## src/rtl/shift_reg_piso.sv

```systemverilog
// Parallel-in / serial-out shift register with a two-state IDLE/SHIFT FSM.
// Words can be loaded back-to-back on the last-bit cycle, so the serial stream has no gaps.
module shift_reg_piso #(
  parameter int size      = 8,
  parameter bit msb_first = 1'b0
) (
  input  logic            clk,
  input  logic            reset,
  input  logic            load,
  input  logic [size-1:0] datain,
  output logic            ready,
  output logic            dataout,
  output logic            valid,
  output logic            done
);

  localparam int CNT_W = $clog2(size + 1);
  localparam logic [CNT_W-1:0] CNT_FULL = CNT_W'(size);
  localparam logic [CNT_W-1:0] CNT_ONE  = CNT_W'(1);

  typedef enum logic {IDLE = 1'b0, SHIFT = 1'b1} state_t;

  state_t            state;
  state_t            state_nxt;
  logic [size-1:0]   sreg_p0;
  logic [CNT_W-1:0]  cnt_p0;
  logic              last;
  logic              accept;

  function automatic logic [size-1:0] shift_one(input logic [size-1:0] v);
    if (msb_first) return {v[size-2:0], 1'b0};
    else           return {1'b0, v[size-1:1]};
  endfunction

  assign last   = (state == SHIFT) && (cnt_p0 == CNT_ONE);
  assign accept = load && ready;

  always_ff @(posedge clk or negedge reset) begin
    if (!reset) state <= IDLE;
    else        state <= state_nxt;
  end

  always_comb begin
    state_nxt = state;
    case (state)
      IDLE:    if (load) state_nxt = SHIFT;
      SHIFT:   if (last && !load) state_nxt = IDLE;
      default: state_nxt = IDLE;
    endcase
  end

  // Outputs decode registered state only; load/datain never reach them combinationally.
  always_comb begin
    ready   = (state == IDLE) || last;
    valid   = (state == SHIFT);
    done    = last;
    dataout = 1'b0;
    if (state == SHIFT) dataout = msb_first ? sreg_p0[size-1] : sreg_p0[0];
  end

  always_ff @(posedge clk or negedge reset) begin
    if (!reset) begin
      sreg_p0 <= '0;
      cnt_p0  <= '0;
    end else if (accept) begin
      sreg_p0 <= datain;
      cnt_p0  <= CNT_FULL;
    end else if (state == SHIFT) begin
      if (last) begin
        sreg_p0 <= '0;
        cnt_p0  <= '0;
      end else begin
        sreg_p0 <= shift_one(sreg_p0);
        cnt_p0  <= cnt_p0 - CNT_ONE;
      end
    end
  end

endmodule

```

## config.mk

```make
export PLATFORM = ihp-sg13g2
export DESIGN_NAME = shift_reg_piso
export DESIGN_NICKNAME = d
export VERILOG_FILES = /design/src/rtl/shift_reg_piso.sv
export SDC_FILE = /design/constraint.sdc
export NUM_CORES = 1
export LEC_CHECK = 0
export ABC_AREA = 0
export ABC_CLOCK_PERIOD_IN_PS = 1800
export BUFFER_PORTS_ARGS = -buffer_cell sg13g2_buf_2
export CORE_AREA = 25 25 88 91
export CTS_CLUSTER_DIAMETER = 120
export DETAILED_ROUTE_END_ITERATION = 16
export DIE_AREA = 0 0 113 116
export GPL_TIMING_DRIVEN = 0
export MAX_ROUTING_LAYER = Metal4
export SLEW_MARGIN = 20
export SYNTH_ARGS = -nofsm -noshare
export SYNTH_HDL_FRONTEND = slang
export SYNTH_SLANG_ARGS = --single-unit
```

## constraint.sdc

```tcl
create_clock -name clk -period 1.8 [get_ports clk]
set_clock_uncertainty 0.15 [all_clocks]
set_input_delay 0.18 -clock clk [delete_from_list [all_inputs] [get_ports clk]]
set_output_delay 0.18 -clock clk [all_outputs]
set_load 0.03 [all_outputs]
```

-- Word level (Yosys, flattened, before mapping)
Index checks and enable logic that the tools add are counted.
- flip-flop bits (word level): 13
- input bits: 11
- word-level logic and storage cells: 22
- add/subtract/negate cells: 1
- equal/unequal tests: 1
- mux-type cells: 10
- bitwise operators: 1
- reduce and logical (&&, ||, !) cells: 6
- operator list (kind ; number):
    two-way mux 8 bit ; 2
    two-way mux 4 bit ; 3
    two-way mux 7 bit ; 1
    == test 4 x 1 -> 1 bit, second input constant ; 1
    subtractor 4 x 1 -> 4 bit, second input constant ; 1
    logical AND 1 bit ; 3
    two-way mux 1 bit ; 3
    one-hot mux 1 bit (2 select lines) ; 1
    nonzero test 2 bit ; 1
    zero test 1 bit ; 1
    logical OR 1 bit ; 1
    NOT 1 bit ; 1

-- Depth between registers and ports, before layout
Gate-level depths: netlist (run 1).
- word-level depth: 5
- depth in mapped cells: 5

-- Worst setup path before layout (run 1)
OpenSTA, ideal clock, no wires.
- kind: reg2out
- start point: reg cnt_p0[0]
- end point: out ready
- arrival: 810 ps
- data required time: 1470 ps
- setup slack: 660 ps
- cell stages (with the launch flop): 5
- path buffers: 1
- cell sequence: dfrbpq_1 inv_4 nor4_2 nand2b_1 buf_8
- cells in the longest elaborated chain, start to end: 3
- RTL lines (element ; RTL line ; text):
    start, declared ; 26 ; logic [CNT_W-1:0] cnt_p0;
    start signal, assigned ; 74 ; cnt_p0 <= cnt_p0 - CNT_ONE;
    == test 4 x 1 -> 1 bit ; 35 ; assign last = (state == SHIFT) && (cnt_p0 == CNT_ONE);
    logical AND 1 bit ; 35 ;
    logical OR 1 bit ; 54 ; ready = (state == IDLE) || last;
    end, declared ; 11 ; output logic ready,
Every way passes these cells.

-- Worst setup path after layout (run 1)
Ends and elaborated chain as after synthesis.

==> results.md, run 1 <==
- Derived from the worst setup path, the maximum achievable clock frequency is 0.649 GHz.
- Synthesis instantiated 17 different standard cells from the library.
- Entering global routing, the biggest net connects 9 pins.
- The share of the core filled with cells is 0.366.
- The count of pins over their slew limit was 0.
- A synthesized cell averages roughly 16 µm².
- Setup repair after global routing left no endpoint under its margin.
- The initialized floorplan defines 17 standard-cell rows.
- Summed over all nets, the half-perimeter wirelength after detailed placement is 1890 µm.
- The post-synthesis xor/xnor area fraction is 0.0116.
- The signal arrival time at the worst endpoint is 1210 ps.
- TritonCTS built the clock tree.
- In the final layout, the share of cells above drive strength 1 is 0.194.
- The max-fanout violation count is 0.
- The worst hold path begins at datain[7].
- The worst hold path terminates at sreg_p0[7].
- Counting every sink on the clock net gives 13.
- The vertical die dimension is between 100 and 150 µm.
- The beginning of the worst register-to-register path is cnt_p0[0].
- The design received a total of 0 well taps at floorplan.
- The flow ran to the end, and the final reports show no timing, DRC or antenna violations.
- The number of global-route vias before repair is 589.
- The starting density of the core is 0.311.
- The depth of the CTS H-tree is 1.
- The tool flagged a number of max-cap violations equal to 0.
- The first global-routing pass estimated 3660 µm of wire.
- The number of nets produced by synthesis is 88.
- The number of setup violations in the final report is 0.
- The number of cells on the worst reg-to-reg path is 7.
- The post-route DRC violation count is 0.
- The number of buffers inserted for hold repair after clock tree synthesis is 0.
- After synthesis the cells add up to around 0.0012 mm².
- The count of nets left with antenna violations once routing finished came out at 0.
- The insertion delay to the later sink of the worst-skew pair is 170 ps.
- Of the post-synthesis cell area, the dominant cell type holds 0.510.
- The placement-stage cell area is 0.00143 mm².
- The total via count in the routed design is 594.
- The number of buffers added by the clock tree synthesis step is 3.
- The commonest cells after synthesis are sg13g2_dfrbpq_1, sg13g2_o21ai_1, sg13g2_inv_1.
- The worst register-to-register path ends at sreg_p0[4].
- Along the worst hold path, the cell count comes to 3.
- The reported leakage power is 166 nW.
- After detailed routing, the total wire length is 2410 µm.
- Dividing the detail-routed wire length by the instance count gives 23.3 µm.
- After routing the design area is about 0.0015 mm².
- The number of antenna violations at the first check in global routing is 0.
- The floorplan step defined a die boundary enclosing approximately 0.013 mm².
- The clock passes through at most 2 buffers.
- The fraction of the mapped netlist area in compound gates came to 0.245.
- The growth of design area from synthesis to finish is 17.4%.
- In this run the tool buffered the top-level ports with 14 buffer cells.
- The most common cell in the synthesized netlist is sg13g2_dfrbpq_1.
- The top cell type by total area after synthesis is sg13g2_dfrbpq_1.
- By area, the combinational part of the netlist is dominated by compound AO/OA/AOI/OAI gates.
- The startpoint-to-endpoint class of the critical path is flop to output port.
- The worst ir drop on vdd is 3.13 mV.
- The post-synthesis sequential area ratio is 0.510.
- The die width is 113 µm.
- The vias per cell is between 5 and 6.
- The flop and latch count out of synthesis is 13.
- The final-stage net count is 115.
- Data on the critical path is required at its endpoint by 1470 ps.
- The total overflow left after global routing is 0.
- Subtracting the final worst setup slack from the clock period gives 1540 ps.
- After synthesis, the cell types taking the most area are sg13g2_dfrbpq_1, sg13g2_a21o_1, sg13g2_o21ai_1.
- 15 I/O pins were placed.
- Of the total synthesized cell area, the portion taken by AND, OR, NAND and NOR gates is 0.156.
- The type of destination of the critical path is an output port.
- The flip-flop cell with the highest count after synthesis is sg13g2_dfrbpq_1.
- Across all hold checks on the routed design, the worst slack comes to about 35 ps.
- The flop-to-flop setup slack is 350 ps.
- The number of resized instances in the post-cts repair step is 0.
- The post-synthesis instance total is 77.
- The total negative setup slack is 0 ps.
- In this run the standard cell core region covers 0.00401 mm².
- The repair_antennas step left the layout with diodes totalling 0.
- The type of the tightest min-delay check is input pin to flop.
- The relative slew slack is 0.908.
- At the pin with the least slew margin, the transition time is about 230 ps.
- The power per standard cell area is 672 mW/mm².
- The final weighted congestion of routability-driven global placement is a little under 0.6.
- The root buffer cell is sg13g2_buf_2.
- The mux share of post-synthesis cell area is 0.
- The post-CTS setup buffer count is 0.
- The first routing iteration left 35 violations.
- The multi-input combinational cell area is 515 µm².
- Summing all flip-flop and latch instances after layout gives 637 µm².
- STA classifies the critical path startpoint as a flop.
- The overall routing resource usage is 0.0357.
- The number of failing hold endpoints at the final stage is 0.
- The maximum fanout count along the critical path is 8.
- The share of the cycle needed by the critical path after routing is 0.856.
- For this run, the number of Yosys warnings is 1.
- The clock-pin slew on the worst setup and hold paths is 80 ps.
- The total of fill cells in the finished design is around 260.
- The number of optimization iterations in the first detailed-route pass is 4.
==> how the worst max path moves through the flow <==
stage | to | cells past startpoint | slack, ps | startpoint
CTS | ready | 6 | 240 | cnt_p0[0]
floorplan | ready | 4 | 660 | cnt_p0[0]
global route | ready | 6 | 150 | cnt_p0[0]
global placement | ready | 5 | 390 | cnt_p0[0]
detailed placement | sreg_p0[4] | 7 | 350 | cnt_p0[0]
finish | ready | 6 | 260 | cnt_p0[0]
==> cell usage in the layout (no fill, tap or decap), drive strengths merged <==
master	Yosys	final
a21o	8	8
nand3	3	3
a21oi	2	2
o21ai	11	11
and2	9	9
xor2	1	1
a22oi	8	8
nand2	1	1
buf	2	27
dfrbpq	13	13
nor3	1	1
nand2b	2	2
nor4	1	1
nor2	4	4
inv	11	12
==> flip-flops by register name, summed over array words and instances (netlist names) <==
signal   flops
cnt_p0       4
sreg_p0      8
valid        1
==> metrics by stage <==
| step | std cells | setup slack [ps] | total power, mW |
|---|---|---|---|
| final | 103 | 259 | 0.984 |
| after global routing | 103 | 147 | 1.04 |
| after CTS | 103 | 237 | 0.994 |
| after detailed placement | 99 | 354 | 0.901 |
| after global placement | 91 | 392 | 0.877 |
| after floorplan | 77 | 660 | 0.807 |
==> cell type report <==
cell class	instances	area share
clock inverter	1	0.00371
multi-input combinational	51	0.351
buffer	2	0.0210
sequential	13	0.434
clock buffer	3	0.0186
inverter	11	0.0446
timing repair buffer	22	0.126
==> metal layers <==
metal   wire length [µm]  vias to the layer above  global-route usage
Metal4                75                        0                   0
Metal3              1100                       10              0.0440
Metal1                 -                      327                   -
Metal2              1230                      257              0.0612
Metal5                 0                        -                   -
==> logic make-up (layout without fill, tap and decap cells) <==
family / after synthesis / after routing
AO/OA/AOI/OAI: 29 / 29
AND/OR/NAND/NOR: 21 / 21
flip-flops: 13 / 13
buffers and inverters: 13 / 39
XOR/XNOR: 1 / 1
==> report_power, final <==
group	total (mW)	switching [mW]	internal, mW
Combinational	0.295	0.161	0.134
Clock	0.0955	0.0601	0.0353
Sequential	0.594	0.0519	0.542
Total	0.984	0.273	0.711
==> worst max-delay path: stages, from the launching register on <==
cell             delay, ps
sg13g2_dfrbpq_1        270
sg13g2_inv_4            40
sg13g2_nor4_2          190
sg13g2_buf_1           220
sg13g2_nand2b_1        130
sg13g2_buf_8            80
sg13g2_buf_2           110
No activity file was read; power rests on OpenSTA's default activity.
==> run 2, diff against run 1 <==
--- a/config.mk
+++ b/config.mk
@@ -5,7 +5,7 @@
 export SDC_FILE = /design/constraint.sdc
 export NUM_CORES = 1
 export LEC_CHECK = 0
-export ABC_AREA = 0
+export ABC_AREA = 1
 export ABC_CLOCK_PERIOD_IN_PS = 1800
 export BUFFER_PORTS_ARGS = -buffer_cell sg13g2_buf_2
 export CORE_AREA = 25 25 88 91
==> results.md, run 2 <==
- For the worst setup path, the data arrival time is just under 1000 ps.
- In this run the count of I/O pins placed on the die edge is 15.
- The number of failing hold endpoints at the final stage is 0.
- The register with the most flip-flops in the layout has 8 of them.
- The number of setup violations in the final report is 0.
- The maximum fanout count along the critical path is 5.
- The top cell types in the final layout, fill and taps aside, are sg13g2_buf_2, sg13g2_inv_1, sg13g2_dfrbpq_1.
- The TritonCTS sink count is 13.
- The max-fanout violation count is 0.
- The highest achievable clock rate is 0.759 GHz.
- The number of optimization iterations in the first detailed-route pass is 4.
- Counting the fill cells in the layout gives between 200 and 300.
- The register share of total power is 0.604.
- Clock tree synthesis inserted a total of 3 buffers.
- The busiest layer in global routing is Metal2.
- Leaving out fill and tap cells, the most frequent cell in the layout is sg13g2_buf_2.
- After synthesis, the netlist uses 15 different library cells.
- For this configuration, the core starts out at a cell density of 0.295.
- The first routing iteration left 39 violations.
- The type of the tightest min-delay check is input pin to flop.
- The first global-routing pass estimated 3220 µm of wire.
- Setup repair after global routing left no endpoint under its margin.
- The total via count in the routed design is between 500 and 600.
- For this run, the number of standard cells in the final layout without fillers is 100.
- The post-synthesis instance total is 78.
- The worst register-to-register path ends at sreg_p0[5].
- STA classifies the critical path startpoint as a flop.
- The total negative setup slack is 0 ps.
- The synthesized design spends more area on one cell type than any other, namely sg13g2_dfrbpq_1.
- Dividing the detail-routed wire length by the instance count gives 20.4 µm.
- The area share of the leading cell type in the synthesized netlist is 0.539.
- The number of tapcells is 0.
- Relative to the synthesized area, the layout overhead comes to 16.0%.
- Port buffering added 14 buffers.
- The start point of the worst hold path is datain[3].
- The cell area that synthesis handed to floorplanning was 0.00118 mm².
- The count of pins over their slew limit is 0.
- IR analysis of the VDD net gives a maximum drop of about 4.8 mV.
- The final weighted congestion of routability-driven global placement is 0.648.
- The fraction of the mapped netlist area in compound gates is 0.141.
- The number of nets produced by synthesis is 89.
- After detailed routing, the total wire length is ~2000 µm.
- Data on the critical path is required at its endpoint by 1470 ps.
- For this design, the CTS-stage hold fixing added 0 buffers.
- The core region is 0.00401 mm².
- The mux share of post-synthesis cell area is 0.
- The net count of the finished layout is roughly 110.
- The share of the cycle needed by the critical path after routing is 0.732.
- The reported leakage power is 169 nW.
- The tool flagged a number of max-cap violations equal to 0.
- The clock share of power is 0.097.
- The combinational family with the most area after synthesis is simple AND/OR/NAND/NOR gates.
- The fraction of power consumed by combinational cells is 0.299.
- Of the total power, the share spent switching nets is 0.289.
- The synthesized area divided by synthesized cell count is 15.1 µm².
- The clock-pin slew on the worst setup and hold paths is ~80 ps.
- At the pin with the least slew margin, the transition time is 310 ps.
- In the global route stage, Metal4 resource usage came out at 0.
- In this run the vertical extent of the chip is roughly 120 µm.
- After detailed routing, the number of remaining DRC violations is 0.
- The number of global-route vias before repair is 568.
- The clock reaches the later pin of the worst-skew pair after between 150 and 200 ps.
- The root buffer cell is sg13g2_buf_2.
- The flip-flop cell with the highest count after synthesis is sg13g2_dfrbpq_1.
- The floorplan has 17 rows.
- The flop-to-flop setup slack is 670 ps.
- The synthesized-area fraction occupied by and/or/nand/nor cells is 0.223.
- The flop and latch count out of synthesis is 13.
- Counting I/O delays and the setup requirement, the final critical path takes about 1300 ps.
- Entering global routing, the biggest net connects 9 pins.
- The setup path with the least slack is of type flop to output port.
- The power per standard cell area is 714 mW/mm².
- The number of antenna diodes in the final layout is 0.
- For the worst flop-to-flop path, the logic depth is 8.
- The TritonCTS clock tree is built.
- The share of cells above drive strength 1 is 0.250.
- The post-synthesis xor/xnor area fraction is 0.0123.
- In this run the tightest slew margin relative to its limit is 0.876.
- The beginning of the worst register-to-register path is cnt_p0[0].
- The count of nets left with antenna violations once routing finished came out at 0.
- The number of placed instances, taps included, is 96.
- After legalization and detailed placement, the total HPWL measured 1640 µm.
- After clock tree synthesis, the setup repair step added 0 buffers.
- The number of antenna violations at the first check in global routing is 0.
- The number of warnings printed during yosys synthesis is 1.
- By count the netlist is led by sg13g2_dfrbpq_1, sg13g2_inv_1, sg13g2_nand2_1.
- The switching component of the power is 283 µW.
- The worst setup path is captured at an output port.
- In this run the number of H-tree levels came out at 1.
- Along the worst hold path, the cell count comes to 3.
- In the global route stage, overall resource usage came out at 0.0321.
- More flip-flops sit in one register than any other, and that register is sreg_p0.
- The design internal power is between 600 and 700 µW.
- The deepest clock path buffer count is 2.
- In the global route stage, Metal2 resource usage came out at 0.0475.
- The die covers roughly 0.013 mm².
- By area the synthesized netlist is led by sg13g2_dfrbpq_1, sg13g2_o21ai_1, sg13g2_inv_1.
- The die width is 113 µm.
- In the global route stage, Metal3 resource usage came out at 0.0454.
- The total power of the final layout is 978 µW.
- The run finished with clean final reports.
- For hold timing, the worst endpoint is sreg_p0[3].
- The post-synthesis sequential area ratio is 0.539.
- The total overflow left after global routing is 0.
- The number of resized instances in the post-cts repair step is 0.
- In the routed layout, each cell is associated on average with a via count of 5.43.
-- run 2: changes by cell type after synthesis, moves of 2 or more --
| cell | delta |
|---|---|
| sg13g2_and2_1 | -9 |
| sg13g2_a21o_1 | -8 |
| sg13g2_nand2_1 | +8 |
| sg13g2_nor2b_1 | +7 |
| sg13g2_a22oi_1 | -4 |
| sg13g2_nor2_2 | +4 |
| sg13g2_nor3_1 | +4 |
| sg13g2_inv_1 | +3 |
| sg13g2_nand3_1 | -3 |
| sg13g2_o21ai_1 | -3 |
| sg13g2_a21oi_1 | +2 |
-- run 2: stage by stage --
| stage | cell area (µm²) | hold slack [ps] | utilization | setup slack (ps) |
|---|---|---|---|---|
| floorplan | 1180 | 127 | - | 538 |
| global placement | 1310 | 140 | 0.326 | 681 |
| detailed placement | 1340 | 143 | 0.333 | 660 |
| CTS | 1370 | 6.40 | 0.342 | 478 |
| global route | 1370 | 0.194 | 0.342 | 391 |
| finish | 1370 | 14.4 | 0.342 | 483 |
-- run 2: worst max-delay path by stage --
| stage | from | end | slack [ps] |
|---|---|---|---|
| 2_1_floorplan | valid | sreg_p0[1] | 540 |
| 3_3_place_gp | cnt_p0[2] | done | 680 |
| 3_5_place_dp | cnt_p0[0] | sreg_p0[2] | 660 |
| 4_1_cts | valid | done | 480 |
| 5_1_grt | valid | done | 390 |
| 6_report | valid | done | 480 |
-- run 2: worst max-delay path, cell delays in order (launching register included) --
cell and delay (ps):
sg13g2_dfrbpq_1 250, sg13g2_inv_1 70, sg13g2_nor3_1 280, sg13g2_buf_2 200
-- run 2: layout make-up --
class                           instances  area (µm²)  share of cell area
Sequential cell                        13         637               0.465
Clock buffer                            3        27.2              0.0199
Inverter                               16        99.8              0.0728
Multi-Input combinational cell         49         445               0.325
Clock inverter                          1        5.44             0.00397
Timing Repair Buffer                   18         156               0.114
-- run 2: logic make-up after synthesis --
family / count (synthesis)
compound gates: 17
buf+inv: 16
xor+xnor: 1
flops: 13
simple gates: 31
-- run 2: routing by layer --
metal	part of all wire	vias up	wire length, µm
Metal4	0.0098	0	20
Metal3	0.53	4	1090
Metal2	0.45	236	928
Metal1	-	303	-
Metal5	0	-	0
-- run 2: power by group through the flow --
stage,logic (mW),registers (mW),clock network [mW]
floorplan,0.212,0.593,0
global placement,0.286,0.597,0
detailed placement,0.296,0.600,0
CTS,0.298,0.591,0.101
global route,0.335,0.598,0.111
finish,0.292,0.591,0.0952
==> run 3, diff against run 2 <==
--- a/config.mk
+++ b/config.mk
@@ -6,7 +6,7 @@
 export NUM_CORES = 1
 export LEC_CHECK = 0
 export ABC_AREA = 1
-export ABC_CLOCK_PERIOD_IN_PS = 1800
+export ABC_CLOCK_PERIOD_IN_PS = 1100
 export BUFFER_PORTS_ARGS = -buffer_cell sg13g2_buf_2
 export CORE_AREA = 25 25 88 91
 export CTS_CLUSTER_DIAMETER = 120
==> constraint.sdc (replaced) <==
create_clock -name clk -period 1.1 [get_ports clk]
set_clock_uncertainty 0.15 [all_clocks]
set_input_delay 0.11 -clock clk [delete_from_list [all_inputs] [get_ports clk]]
set_output_delay 0.11 -clock clk [all_outputs]
set_load 0.03 [all_outputs]
==> results.md, run 3 (synthesized netlist as in run 2, its figures left out) <==
- Entering global routing, the biggest net connects 9 pins.
- STA classifies the critical path endpoint as a flop.
- Counting stages on the worst path, the most repeated cell is sg13g2_nor2_2.
- The remaining global-route overflow is 0.
- The transition time of the tightest slew-check pin is 230 ps.
- The final-stage net count is 131.
- The signal arrival time at the worst endpoint is 940 ps.
- Setup violations remaining at the end of the flow were counted as 0.
- In this run the worst path has a maximum fanout of 5.
- The wire length after detailed routing is 2340 µm.
- The number of tapcells is 0.
- The highest achievable clock rate is 0.960 GHz.
- The total via count in the routed design is 622.
- The share of cells above drive strength 1 is 0.303.
- Together, buffers and inverters on the worst path number 3.
- For this run, global-route usage on Metal3 was measured as 0.0428.
- The pre-CTS setup slack is -38.4 ps.
- The total number of cells along the worst setup path is 8.
- The switching component of the power is ~520 µW.
- Along the worst hold path, the cell count comes to 3.
- The startpoint class of the critical path is a flop.
- The number of failing hold endpoints at the final stage came to 0.
- The number of antenna violations at the first check in global routing is 0.
- The worst reg2reg path depth is 8.
- The max-fanout violation count is 0.
- Following the worst setup path forward leads to its endpoint at cnt_p0[3].
- The starting density of the core is 0.295.
- The TritonCTS clock tree is built.
- Walking the worst path, the cells encountered are inv_4, nor2_2, a21oi_2, buf_8, nor2_2, buf_1, nor2b_1, o21ai_1.
- Of the total power, the share spent switching nets is 0.285.
- On the critical path the largest part of the delay comes from flip-flops.
- The largest individual stage delay along the critical path comes from the cell sg13g2_dfrbpq_2.
- Setup repair after global routing could not meet its margin everywhere.
- The worst-case IR drop observed on VDD is 4.56 mV.
- The required time at the endpoint of the critical path is 1000 ps.
- The share of the cycle needed by the critical path after routing is 0.947.
- Measured on the finished design, the core utilization comes to 0.408.
- The share of total power dissipated in sequential elements is 0.532.
- The wire length on Metal2 is 1150 µm.
- In the detailed route, the total length drawn on Metal4 is 36 µm.
- In the final layout, the multi-input gates occupy ~450 µm².
- The power per standard cell area is 1120 mW/mm².
- The vertical die dimension is 116 µm.
- The Metal2 routing resource usage after global routing is 0.0563.
- In the global route stage, Metal4 resource usage came out at 0.
- The later pin in the worst-skew pair is clocked with a latency of 170 ps.
- The global-route wire length before repair is 3510 µm.
- At the end of routability-driven placement, the weighted congestion stood at roughly 0.65.
- Once detail routing completed, the nets flagged for antenna violations numbered 0.
- The number of antenna diodes in the final layout is 0.
- The critical path in this run is classified as flop to flop.
- The count of pins over their slew limit is 0.
- After layout, the worst setup slack is 58.6 ps.
- The busiest layer in global routing is Metal2.
- The flow ran to the end, and the final reports show no timing, DRC or antenna violations.
- 15 I/O pins were placed.
- The routed length per instance is 19.7 µm.
- In this run the worst setup path begins at cnt_p0[0].
- The commonest non-fill, non-tap cell in the layout is sg13g2_buf_2.
- The register with the most flip-flops in the layout has 8 of them.
- No sink is reached through more buffers than the 2 on the longest clock path.
- The vias per cell is 5.23.
- The min-delay analysis places its worst path in the category input pin to flop.
- The TritonCTS sink count is 13.
- The clock-pin slew on the worst setup and hold paths is 70 ps.
- The combined flip-flop and latch cell area is 646 µm².
- In this run the tightest slew margin relative to its limit is 0.908.
- The clock share of power is 0.084.
- The HPWL after detailed placement is about 1700 µm.
- The worst register-to-register path ends at cnt_p0[3].
- The number of global-route vias before repair came to 606.
- The register name with the most flops is sreg_p0.
- The Metal3 wire length is 1150 µm.
- The beginning of the worst register-to-register path is cnt_p0[0].
- The design internal power is 1.31 mW.
- The library cells used most frequently in the layout, excluding fill and tap cells, are sg13g2_buf_2, sg13g2_inv_1, sg13g2_buf_1.
- The number of buffers added by the clock tree synthesis step is 3.
- The reported leakage power is ~160 nW.
- The fraction of power consumed by combinational cells is 0.383.
- The post-route DRC violation count is 0.
- The flop-to-flop setup slack is 60 ps.
- For this run, the detailed router's first-pass iteration total came to 4.
- The start point of the worst hold path is load.
- The die width is 113 µm.
- The longest individual stage delay on the worst path is 220 ps.
- The overall routing resource usage is 0.0338.
- The initialized floorplan defines 17 standard-cell rows.
- The quantity of I/O buffers inserted on ports is 14.
- The root buffer cell is sg13g2_buf_2.
- The tool flagged a number of max-cap violations equal to 0.
- The growth of design area from synthesis to finish is 38.4%.
- The final critical-path required period is 1040 ps.
- The first routing iteration left 40 violations.
- The placeable core region is between 0.004 and 0.005 mm².
- After filler insertion, the fill cell instance count of the layout stands at roughly 250.
- CTS built an H-tree with a depth of 1.
- The die covers between 0.01 and 0.015 mm².
## run 3: changes by cell type in the layout (fill, tap and decap cells not counted), moves of 3 or more
cell                  before  now
sg13g2_buf_1               4   13
sg13g2_dfrbpq_1           13    8
sg13g2_dfrbpq_2            0    5
sg13g2_dlygate4sd3_1       0    5
sg13g2_buf_8               0    3
## run 3: cell type report
cell class,count,area share
repair buffers,37,0.246
clock inverters,1,0.00333
clock buffers,3,0.0166
flip-flops and latches,13,0.395
inverters,16,0.0622
multi-input cells,49,0.276
## run 3: worst min path at each step
stage                     slack, ps         end
after floorplan                  60   cnt_p0[0]
after global placement          140  sreg_p0[6]
after detailed placement        130  sreg_p0[7]
after CTS                        30       valid
after global routing             40       valid
final                            40       valid
## run 3: metrics by stage
| stage | TNS, ps | instance area [µm²] | std cells | power (mW) | hold WS (ps) |
|---|---|---|---|---|---|
| 6_report | 0 | 1630 | 119 | 1.83 | 37.1 |
| 5_1_grt | -51.2 | 1630 | 119 | 1.94 | 35.1 |
| 4_1_cts | 0 | 1530 | 108 | 1.70 | 31.6 |
| 3_5_place_dp | -223 | 1340 | 96 | 1.48 | 131 |
| 3_3_place_gp | 0 | 1320 | 92 | 1.45 | 137 |
| 2_1_floorplan | 0 | 1190 | 78 | 1.32 | 57.0 |
## run 3: power groups by stage
stage	Sequential (mW)	Clock (mW)	Combinational, mW
3_5_place_dp	0.982	0	0.496
6_report	0.974	0.155	0.701
4_1_cts	0.983	0.158	0.562
5_1_grt	0.981	0.178	0.779
3_3_place_gp	0.976	0	0.472
2_1_floorplan	0.971	0	0.353
## run 3: worst reg2reg max path, stage by stage (launching register included)
cell,delay (ps)
sg13g2_dfrbpq_2,220
sg13g2_inv_4,30
sg13g2_nor2_2,50
sg13g2_a21oi_2,80
sg13g2_buf_8,90
sg13g2_nor2_2,120
sg13g2_buf_1,100
sg13g2_nor2b_1,30
sg13g2_o21ai_1,40
## run 3: repair_timing
item                                   4_1_cts  5_1_grt
setup endpoints to repair                   11       10
endpoints found under the hold margin        5        0
pin swaps                                    2        6
hold buffers                                 6        0
resized for setup                            9        6
setup buffers                                2       11
## run 3: per-layer routing
layer,share of wire,vias up
Metal2,0.49,272
Metal4,0.015,0
Metal5,0,-
Metal3,0.49,8
Metal1,-,342
